[config.mk]
export PLATFORM = ihp-sg13g2
export DESIGN_NAME = inst_queue
export DESIGN_NICKNAME = d
export VERILOG_FILES = /design/src/rtl/inst_queue.sv
export SDC_FILE = /design/constraint.sdc
export NUM_CORES = 1
export LEC_CHECK = 0
export BUFFER_PORTS_ARGS = -buffer_cell sg13g2_buf_4
export CAP_MARGIN = 5
export CELL_PAD_IN_SITES_DETAIL_PLACEMENT = 1
export CELL_PAD_IN_SITES_GLOBAL_PLACEMENT = 2
export CORE_AREA = 22 22 392 395
export DETAILED_ROUTE_END_ITERATION = 8
export DIE_AREA = 0 0 414 417
export PLACE_DENSITY_LB_ADDON = 0.1
export SLEW_MARGIN = 20
export SYNTH_ARGS = -nofsm -noshare
export SYNTH_HDL_FRONTEND = slang
export SYNTH_SLANG_ARGS = --single-unit
[constraint.sdc]
create_clock -name clk -period 3.85 [get_ports clk]
set_clock_uncertainty 0.05 [all_clocks]
set_input_delay 0.385 -clock clk [delete_from_list [all_inputs] [get_ports clk]]
set_output_delay 0.385 -clock clk [all_outputs]
set_load 0.02 [all_outputs]
[src/rtl/inst_queue.sv]
// rtl/inst_queue.sv - two-wide fetch-to-decode instruction queue; optional stats via INST_QUEUE_STATS_EN
module inst_queue #(
  parameter int XLEN        = 32,
  parameter int FETCH_WIDTH = 2,
  parameter int DEPTH       = 8
) (
  input  logic                        clk,
  input  logic                        reset,
  input  logic [FETCH_WIDTH-1:0]      if_valid,
  input  logic [FETCH_WIDTH*XLEN-1:0] if_pc,
  input  logic [FETCH_WIDTH*XLEN-1:0] if_instr,
  output logic                        fetch_stall,
  input  logic                        redirect_en,
  output logic [1:0]                  dq_valid,
  output logic [2*XLEN-1:0]           dq_pc,
  output logic [2*XLEN-1:0]           dq_instr,
  input  logic [1:0]                  dec_ready
`ifdef INST_QUEUE_STATS_EN
  ,
  output logic [31:0]                 perf_full_cycles,
  output logic [31:0]                 perf_flushes
`endif
);

  localparam int AW = $clog2(DEPTH);

  typedef enum logic {IDLE, SQUASH} sq_state_t;

  logic [XLEN-1:0] pc_mem    [DEPTH];
  logic [XLEN-1:0] instr_mem [DEPTH];
  logic [AW-1:0]   head;
  logic [AW-1:0]   tail;
  logic [AW:0]     count;
  sq_state_t       sq_state;
  sq_state_t       sq_state_next;
  logic            squash_pending;
  logic            accept;
  logic [1:0]      enq_n;
  logic [1:0]      deq_n;
  logic [AW-1:0]   head_p1;
  logic [AW-1:0]   tail_p1;

  assign squash_pending = (sq_state == SQUASH);
  assign fetch_stall    = (count > (AW+1)'(DEPTH - 2));
  assign accept         = (|if_valid) && !fetch_stall && !redirect_en && !squash_pending;
  assign enq_n          = {1'b0, if_valid[0] & accept} + {1'b0, if_valid[1] & accept};
  assign deq_n          = {1'b0, dq_valid[0] & dec_ready[0]}
                        + {1'b0, dq_valid[1] & dec_ready[1] & dec_ready[0]};
  assign head_p1        = head + AW'(1);
  assign tail_p1        = tail + AW'(1);

  // Squash tracker: remember that fetch is still holding a wrong-path bundle after a flush
  always_ff @(posedge clk) begin
    if (reset) begin
      sq_state <= IDLE;
    end else begin
      sq_state <= sq_state_next;
    end
  end

  // Arm on a redirect that catches a held bundle; disarm when that bundle is offered and dropped
  always_comb begin
    sq_state_next = sq_state;
    case (sq_state)
      IDLE: begin
        if (redirect_en && fetch_stall && (|if_valid)) begin
          sq_state_next = SQUASH;
        end
      end
      SQUASH: begin
        if (!redirect_en && (|if_valid) && !fetch_stall) begin
          sq_state_next = IDLE;
        end
      end
      default: sq_state_next = IDLE;
    endcase
  end

  // Pointer and occupancy bookkeeping; a redirect empties the queue outright
  always_ff @(posedge clk) begin
    if (reset || redirect_en) begin
      head  <= '0;
      tail  <= '0;
      count <= '0;
    end else begin
      head  <= head + AW'(deq_n);
      tail  <= tail + AW'(enq_n);
      count <= count + (AW+1)'(enq_n) - (AW+1)'(deq_n);
    end
  end

  // Storage write: valid lanes are packed into consecutive slots starting at tail
  always_ff @(posedge clk) begin
    if (accept) begin
      if (if_valid[0]) begin
        pc_mem[tail]    <= if_pc[XLEN-1:0];
        instr_mem[tail] <= if_instr[XLEN-1:0];
        if (if_valid[1]) begin
          pc_mem[tail_p1]    <= if_pc[2*XLEN-1:XLEN];
          instr_mem[tail_p1] <= if_instr[2*XLEN-1:XLEN];
        end
      end else begin
        pc_mem[tail]    <= if_pc[2*XLEN-1:XLEN];
        instr_mem[tail] <= if_instr[2*XLEN-1:XLEN];
      end
    end
  end

  // Decode view: oldest two entries, zeroed when not valid
  always_comb begin
    dq_valid = {count >= (AW+1)'(2), count >= (AW+1)'(1)};
    dq_pc    = '0;
    dq_instr = '0;
    if (dq_valid[0]) begin
      dq_pc[XLEN-1:0]    = pc_mem[head];
      dq_instr[XLEN-1:0] = instr_mem[head];
    end
    if (dq_valid[1]) begin
      dq_pc[2*XLEN-1:XLEN]    = pc_mem[head_p1];
      dq_instr[2*XLEN-1:XLEN] = instr_mem[head_p1];
    end
  end

`ifdef INST_QUEUE_STATS_EN
  // Saturating event counters for stall cycles and flushes
  always_ff @(posedge clk) begin
    if (reset) begin
      perf_full_cycles <= '0;
      perf_flushes     <= '0;
    end else begin
      if (fetch_stall && (perf_full_cycles != '1)) begin
        perf_full_cycles <= perf_full_cycles + 32'd1;
      end
      if (redirect_en && (perf_flushes != '1)) begin
        perf_flushes <= perf_flushes + 32'd1;
      end
    end
  end
`endif

endmodule

==> flow_summary.ini, run 1 <==
[run_status]
status = complete, but fails checks
violations = fanout limit

[die]
start_util_pct = 43.8
dieWidth_um = 414
ios = 266
num_rows = 98
n_tap_cell = 0
die_y_um = 417
dieArea_um2 = 173000
fp.coreArea_um2 = 137000

[power]
p_sw_share_pct = 19.7
irDropWorstVdd_mv = 10.8
p_sw_mw = 3.18
power_mw = 16.2
p_per_area_nw_per_um2 = 230
p_comb_share_pct = 12.4
seqPwrFrac_pct = 53.2
p_leak_nw = 4170
p_int_mw = 13.0
clockPowerShare_pct = 34.4

[global_routing]
grt_max_degree = 17
grt-ovfl-total = 0
grt_pass1_wl_um = 238000
first_global_vias = 30433
antenna_found_initial = 1
grt_usage_pct = 12.0

[routing]
via_count = 28265
postRouteWirelength_um = 161000
wl_metal3_um = 76600
wirelength_metal2_um = 82000
viasPerCell = 6.11
drcViolationCount = 0
ant_nets = 0
first_iter_violations = 1271
wl_metal4_um = 2400
drtPass1Iterations = 5
wl_per_cell_um = 34.8

[cts]
clk_pin_slew_ns = 0.03
cts_resized = 0
cts_num_sinks = 523
tritoncts = built
cts_setup_buffers = 0
cts_made_buffers = 83
cts_root_buffer = buf_16
cts_buffer_depth = 3
h-tree-depth = 4
hold_buffers = 0
worstSkewPairLatency_ns = 0.35

[yosys]
synth-seq-area-share_pct = 42.8
syn_area_per_cell_um2 = 15.6
synth_cell_types = 34
syn-cell-area_um2 = 59900
synth_area_leader_cell = dfrbpq_1
synthTopCellsByArea = dfrbpq_1 (43%), nand2_1 (10%), mux4_1 (8.5%)
syn_inst = 3850
yosys_warnings = 1
ys_ff_latch = 523
synth_top_area_share_pct = 42.8

[final_layout]
most-common-layout-cells = nand2_1 (865), dfrbpq_1 (523), tiehi (523), a22oi_1 (449), buf_1 (436)
seq_area_um2 = 25600
multiInputGateArea_um2 = 29100
drive_gt1_share_pct = 8.64
nNetsFinal = 4740
fillCellCount = 9190
design_area_um2 = 70300
area_growth_pct = 17.3
layout_commonest_cell = nand2_1

[sta]
finalSetupViolations = 0
final-hold-violation-count = 0
grt_setup_unrepaired = false
slew_headroom_pct = 60.8
min_period_over_period_pct = 74.7
finalSetupTns_ns = 0
slew_violations = 0
clock.fmax_mhz = 348
hold_slack_ns = 0.119
layout_setup_ws_ns = 0.975
period_needed_ns = 2.88
worst_pin_slew_ns = 0.983
drv_fanout = 2

[worst_setup_path]
worstSetupEndpointType = primary output
timing.rr.start = count[3]$_SDFF_PP0_
cp-start-kind = flip-flop
rrSetupSlack_ns = 1.33
rr_worst_depth = 8
critPathKind = flip-flop to primary output
required_ns = 3.41
arrival_ns = 2.44
crit_fanout = 8
reg2reg_to = pc_mem[0][4]$_DFFE_PP_

[worst_hold_path]
whs_path_depth = 2
hp-start = reset
hold_end = sq_state$_SDFF_PP0_
min_path_type = primary input to flip-flop

[placement]
dp_hpwl_um = 129000
place.gp.congestion = 0.510
dpl-instance-area_um2 = 65800
place_ws_ns = 1.06
port_buffers = 265

[job]
drv_cap = 0
[final cells by class]
class	instances	area share (%)
diodes	7	0.0542
repair buffers	732	10.4
inverters	8	0.0619
tie cells	523	5.40
multi-input cells	2734	41.3
clock buffers	98	6.32
flip-flops and latches	523	36.4
[power by group through the flow]
stage          clock, mW  combinational, mW  sequential [mW]
4_1_cts             5.58               2.01             8.59
6_report            5.56               2.01             8.59
3_5_place_dp           0               2.00             8.65
2_1_floorplan          0               1.44             8.50
3_3_place_gp           0               1.97             8.64
5_1_grt             5.78               2.22             8.65
[cell families (layout without fill, tap and decap cells)]
logic type	count (synthesis)	count (layout)	synth area share, %
AOI/OAI and AO/OA	848	848	14.2
xor gates and xnor gates	9	9	0.218
buffers and inverters	592	838	8.76
DFF	523	523	42.8
muxes	268	268	12.5
other	1	530	0.0121
and+or+nand+nor	1609	1609	21.4
[critical path, stage by stage, from the launching register on]
cell,delay [ns]
dfrbpq_1,0.25
buf_1,0.25
buf_1,0.20
buf_1,0.20
buf_1,0.20
buf_1,0.16
buf_1,0.17
buf_1,0.17
a21oi_1,0.11
mux4_1,0.19
nor2_1,0.07
buf_4,0.12
[cells in the mapped netlist (all sizes together)]
master,n
xor2,2
a21oi,253
and2,131
nor4,3
inv,8
xnor2,7
nand2b,198
o21ai,139
or4,1
mux2,135
or3,3
nor2,141
tiehi,1
nand3b,3
mux4,133
nand3,4
nor3,15
and4,1
nor2b,237
a21o,2
dfrbpq,523
and3,4
a22oi,449
a221oi,5
nand2,865
buf,584
or2,3
[per-layer routing]
metal | track usage, % | part of all wire [%]
Metal2 | 28.1 | 51
Metal3 | 20.6 | 48
Metal4 | 0.0832 | 1.5
Metal5 | 0 | 0.036
[sequential cells by signal, summed over array words and instances, names as in the netlist]
register   flops
count          4
head           3
instr_mem    256
pc_mem       256
sq_state       1
tail           3
[through the flow]
stage	util, %	std cells
finish	51.4	4625
global route	51.3	4618
CTS	51.3	4618
detailed placement	48.1	4520
global placement	48.1	4520
floorplan	-	4372
[worst max path at each step]
stage	from	cells after the start	slack, ns	to
after floorplan	head[0]$_SDFF_PP0_	5	2.17	dq_instr[10]
after global placement	redirect_en	9	1.03	pc_mem[0][4]$_DFFE_PP_
after detailed placement	redirect_en	9	1.06	pc_mem[0][4]$_DFFE_PP_
after CTS	count[3]$_SDFF_PP0_	8	0.85	dq_pc[31]
after global routing	count[3]$_SDFF_PP0_	8	0.66	dq_pc[31]
final	head[1]$_SDFF_PP0_	11	0.97	dq_instr[59]
Note: power is estimated with default switching activity, not from simulation.
==> inputs of run 2 (changes only) <==
- ABC_AREA: default -> 1
- CORE_AREA: 22 22 392 395 -> 22 22 429 432
- DIE_AREA: 0 0 414 417 -> 0 0 451 454
- clock period: 3.85 -> 2.5 ns (I/O delays scaled with it)
==> run 2 against run 1 <==
Net effect:
- cell count rose by 11%
- sequential power rose by 54%
- the flow still finishes with violations (fanout limit)
- clock-buffer cell count did not move
==> flow_summary.ini, run 2 <==
[sta]
slew_violations = 0
min_period_over_period_pct = 92.7
grt_setup_unrepaired = true
finalSetupViolations = 0
final-hold-violation-count = 0
drv_fanout = 1
clock.fmax_mhz = 432
slew_headroom_pct = 68.2
period_needed_ns = 2.32
worst_pin_slew_ns = 0.798

[worst_setup_path]
arrival_ns = 2.49
rr_worst_depth = 10
timing.critical_path.from = tail[0]$_SDFF_PP0_
rrSetupSlack_ns = 0.18
critPathKind = flip-flop to flip-flop
crit_fanout = 8
timing.rr.start = tail[0]$_SDFF_PP0_
cp-start-kind = flip-flop
required_ns = 2.68
reg2reg_to = instr_mem[1][16]$_DFFE_PP_
worstSetupEndpointType = flip-flop

[power]
p_comb_share_pct = 11.2
p_sw_mw = 5.13
irDropWorstVdd_mv = 24.8
clockPowerShare_pct = 35.0
p_sw_share_pct = 20.9
power_mw = 24.6
seqPwrFrac_pct = 53.7
p_leak_nw = 5860
p_int_mw = 19.4
p_per_area_nw_per_um2 = 347

[cts]
cts_buffer_depth = 3
h-tree-depth = 4
cts_num_sinks = 523
clk_pin_slew_ns = 0.03
worstSkewPairLatency_ns = 0.34
cts_root_buffer = buf_16
cts_made_buffers = 83
tritoncts = built

[worst_hold_path]
min_path_type = primary input to flip-flop
whs_path_depth = 3
hp-start = if_instr[45]
hold_end = instr_mem[5][13]$_DFFE_PP_

[job]
drv_cap = 0

[yosys]
synth-seq-area-share_pct = 43.2
syn_inst = 4069
synth_flop_cell = dfrbpq_1
synth_area_leader_cell = dfrbpq_1
syn_area_per_cell_um2 = 14.6
ys_ff_latch = 523
yosys_warnings = 1
synthTopCellsByCount = nand2_1 (1186), a22oi_1 (632), dfrbpq_1 (523), nand3_1 (362), a21oi_1 (201)
synth_top_area_share_pct = 43.2
synth_cell_types = 30
synthTopCellsByArea = dfrbpq_1 (43%), nand2_1 (15%), a22oi_1 (12%)
syn-cell-area_um2 = 59300
synth_most_common_cell = nand2_1

[routing]
drtPass1Iterations = 5
wl_per_cell_um = 37.7
wl_metal3_um = 89300
drcViolationCount = 0
ant_nets = 0
wirelength_metal2_um = 98300
via_count = 32234
wl_metal4_um = 5410
viasPerCell = 6.30
postRouteWirelength_um = 193000
first_iter_violations = 1578

[final_layout]
design_area_um2 = 70900
fillCellCount = 11902
antennaDiodeCount = 0
stdcell_count = 5118
most-common-layout-cells = nand2_1 (1186), a22oi_1 (632), dfrbpq_1 (523), tiehi (523), buf_1 (451)
top_regs = instr_mem (256), pc_mem (256), count (4)
nNetsFinal = 5240
drive_gt1_share_pct = 14.8
area_growth_pct = 19.5
layout_commonest_cell = nand2_1

[placement]
dpl-instance-area_um2 = 66100
dp_hpwl_um = 152000
port_buffers = 265
place.gp.congestion = 0.496
post-place-cells = 5002

[die]
fp.coreArea_um2 = 166000
ios = 266
num_rows = 108
start_util_pct = 35.7
die_y_um = 454
dieArea_um2 = 205000
dieWidth_um = 451
n_tap_cell = 0

[run_status]
status = complete, but fails checks
violations = fanout limit

[global_routing]
first_global_vias = 33674
grt_max_degree = 17
grt_pass1_wl_um = 277000
antenna_found_initial = 0
grt_usage_pct = 12.0
grt-ovfl-total = 0
==> run 2: per-stage QoR <==
step	worst slack, ns	hold slack [ns]	TNS (ns)	utilization [%]
after global routing	-0.0280	0.00189	-0.117	42.7
after floorplan	1.07	0.230	0	-
final	0.184	0.0944	0	42.7
after detailed placement	0.132	0.250	0	39.8
after global placement	0.167	0.245	0	39.8
after CTS	0.00678	0.000121	0	42.6
==> run 2: worst max-delay path by stage <==
stage / endpoint / slack, ns
after CTS: dq_pc[38] / 0.007
final: instr_mem[1][16]$_DFFE_PP_ / 0.18
after global placement: pc_mem[6][2]$_DFFE_PP_ / 0.17
after floorplan: pc_mem[6][14]$_DFFE_PP_ / 1.07
after global routing: dq_pc[28] / -0.03
after detailed placement: pc_mem[6][2]$_DFFE_PP_ / 0.13
==> run 2: area by class of cell <==
class	count	area (um^2)	area share (%)
Multi-Input combinational cell	2964	27000	38.0
Sequential cell	523	25600	36.1
Timing Repair Buffer	878	9130	12.9
Clock buffer	98	4450	6.27
Tie cell	523	3800	5.36
Inverter	132	938	1.32
==> run 2: metal layers <==
layer   share of wire [%]  up-vias  track usage [%]
Metal5              0.023        -                0
Metal3                 46      670             20.2
Metal4                2.8        8            0.238
Metal2                 51    15396             28.1
Metal1                  -    16160                -
==> run 2: critical path, stage by stage (launching register included) <==
cell and delay (ns):
dfrbpq_1 0.30, nand2_1 0.22, inv_1 0.06, nor3_1 0.06, nand3_1 0.09, inv_2 0.10
nor2_1 0.62, buf_4 0.38, buf_2 0.18, nand2_1 0.08, nand3_1 0.05
==> run 2: power by group through the flow <==
stage | Clock (mW) | Sequential (mW) | Combinational, mW
2_1_floorplan | 0 | 13.1 | 1.73
3_3_place_gp | 0 | 13.3 | 2.72
3_5_place_dp | 0 | 13.3 | 2.75
4_1_cts | 8.67 | 13.2 | 2.77
5_1_grt | 8.99 | 13.3 | 3.08
6_report | 8.61 | 13.2 | 2.76
==> run 2: what timing repair did <==
action,4_1_cts,5_1_grt
endpoints found under the hold margin,5,11
pin swaps,1,4
gates resized for setup,11,22
setup buffers,0,3
setup endpoints to repair,40,73
hold buffers,6,9
==> run 2: logic make-up (layout without fill, tap and decap cells) <==
| family | Yosys count | after routing | synth area share, % |
|---|---|---|---|
| and+or+nand+nor | 1901 | 1901 | 26.4 |
| AOI/OAI and AO/OA | 1061 | 1061 | 18.9 |
| xor gates and xnor gates | 2 | 2 | 0.0490 |
| DFF | 523 | 523 | 43.2 |
| buffers and inverters | 581 | 1108 | 11.4 |
| other | 1 | 523 | 0.0122 |
==> inputs of run 3 (changes only) <==
- BUFFER_PORTS_ARGS: -buffer_cell sg13g2_buf_4 -> default
- CORE_AREA: 22 22 429 432 -> 22 22 418 421
- DIE_AREA: 0 0 451 454 -> 0 0 440 443
- DONT_BUFFER_PORTS: default -> 1
==> run 3 against run 2 <==
Net effect:
- the flow still finishes with violations (fanout limit)
- via count down 0.54%
- critical path type is now flip-flop to primary output
- flip-flop and latch count unchanged
- utilization up 1.1 points
- critical path depth down 1
- maximum frequency up 1.9%
- die area down 4.8%
- design area down 3.0%
- register-to-register slack better by 0.16 ns
==> flow_summary.ini, run 3 (synthesis results as in run 2) <==
[run_status]
status = complete, but fails checks
violations = fanout limit

[die]
ios = 266
start_util_pct = 37.8
dieWidth_um = 440
n_tap_cell = 0
num_rows = 105
dieArea_um2 = 195000
fp.coreArea_um2 = 157000
die_y_um = 443

[worst_setup_path]
worstSetupEndpointType = primary output
crit_fanout = 8
required_ns = 2.20
rrSetupSlack_ns = 0.34
arrival_ns = 1.97
critPathKind = flip-flop to primary output
cp-start-kind = flip-flop

[cts]
cts_buffer_depth = 3
tritoncts = built
h-tree-depth = 4
cts_setup_buffers = 0
clk_pin_slew_ns = 0.03
worstSkewPairLatency_ns = 0.34
cts_root_buffer = buf_16
cts_num_sinks = 523
cts_made_buffers = 83

[power]
p_per_area_nw_per_um2 = 355
p_leak_nw = 5430
irDropWorstVdd_mv = 18.6

[final_layout]
drive_gt1_share_pct = 10.5
design_area_um2 = 68700
top_regs = instr_mem (256), pc_mem (256), count (4)
antennaDiodeCount = 0
nNetsFinal = 5091
most-common-layout-cells = nand2_1 (1186), a22oi_1 (632), dfrbpq_1 (523), tiehi (523), buf_1 (456)
layout_commonest_cell = nand2_1
area_growth_pct = 15.9

[sta]
clock.fmax_mhz = 440
worst_pin_slew_ns = 0.583
finalSetupViolations = 0
drv_fanout = 1
grt_setup_unrepaired = true
hold_slack_ns = 0.0735
final-hold-violation-count = 0
slew_headroom_pct = 76.7
min_period_over_period_pct = 90.9
slew_violations = 0
layout_setup_ws_ns = 0.226
period_needed_ns = 2.27

[global_routing]
metal2_usage_pct = 29.9
grt.busiest_layer = Metal2
first_global_vias = 33448
grt_max_degree = 17
grtUsagemetal3_pct = 21.6
grt_usage_pct = 12.7
grt_use_metal4_pct = 0.217
grt-ovfl-total = 0
grt_pass1_wl_um = 280000
antenna_found_initial = 2

[worst_hold_path]
min_path_type = primary input to flip-flop

[routing]
drtPass1Iterations = 5
drcViolationCount = 0
first_iter_violations = 1798
ant_nets = 0
viasPerCell = 6.45
wl_per_cell_um = 39.1
postRouteWirelength_um = 194000
via_count = 32060

[placement]
place.gp.congestion = 0.510
dp_hpwl_um = 152000
port_buffers = 0
place_ws_ns = 0.230
dpl-instance-area_um2 = 62600

[job]
drv_cap = 0
run 3: changes by cell type in the layout (fill, tap and decap cells not counted), sizes merged:
cell	previous run	this run
buf	961	729
dlygate4sd3	15	98
run 3: final timing paths:
check / startpoint / to / cells past startpoint
setup / recovery: head[2]$_SDFF_PP0_ / dq_instr[29] / 9
hold / removal: if_pc[60] / pc_mem[3][28]$_DFFE_PP_ / 4
setup reg to reg: count[2]$_SDFF_PP0_ / instr_mem[5][12]$_DFFE_PP_ / 12
hold reg to reg: pc_mem[2][15]$_DFFE_PP_ / pc_mem[2][15]$_DFFE_PP_ / 2
run 3: layout make-up:
type	instances	area [um^2]
Inverter	132	936
Timing Repair Buffer	729	6960
Tie cell	523	3800
Multi-Input combinational cell	2964	27000
Fill cell	11205	88300
Clock buffer	98	4450
Sequential cell	523	25600
run 3: worst max-delay path, stage by stage (launching register included):
cell,delay (ns)
dfrbpq_1,0.24
buf_1,0.28
buf_1,0.20
buf_1,0.18
buf_1,0.26
a21oi_1,0.08
nand3_1,0.07
nand2_1,0.06
a21oi_1,0.12
buf_4,0.14
run 3: repair_timing:
item                       CTS  global route
cloned                       0             0
pin swaps                    0             0
setup endpoints to repair   65            25
gates resized for setup      8            15
hold buffers                97             1
hold endpoints to repair   487             1
run 3: power breakdown:
group          switching (mW)  total, mW  internal [mW]
Sequential              0.635       13.3           12.6
Clock                    2.91       8.60           5.69
Combinational            1.62       2.53          0.915
run 3: per-layer routing:
metal,wire (um),up-vias
Metal1,-,15875
Metal2,97500,15532
Metal3,91800,646
Metal4,5010,7
Metal5,112,-
run 3: metrics by stage:
step / std cells / utilization, % / TNS [ns] / power [mW]
2_1_floorplan: 4591 / - / 0 / 14.8
3_3_place_gp: 4773 / 39.9 / 0 / 15.6
3_5_place_dp: 4773 / 39.9 / 0 / 15.7
4_1_cts: 4968 / 43.7 / 0 / 24.4
5_1_grt: 4969 / 43.8 / -0.00180 / 25.1
6_report: 4969 / 43.8 / 0 / 24.4
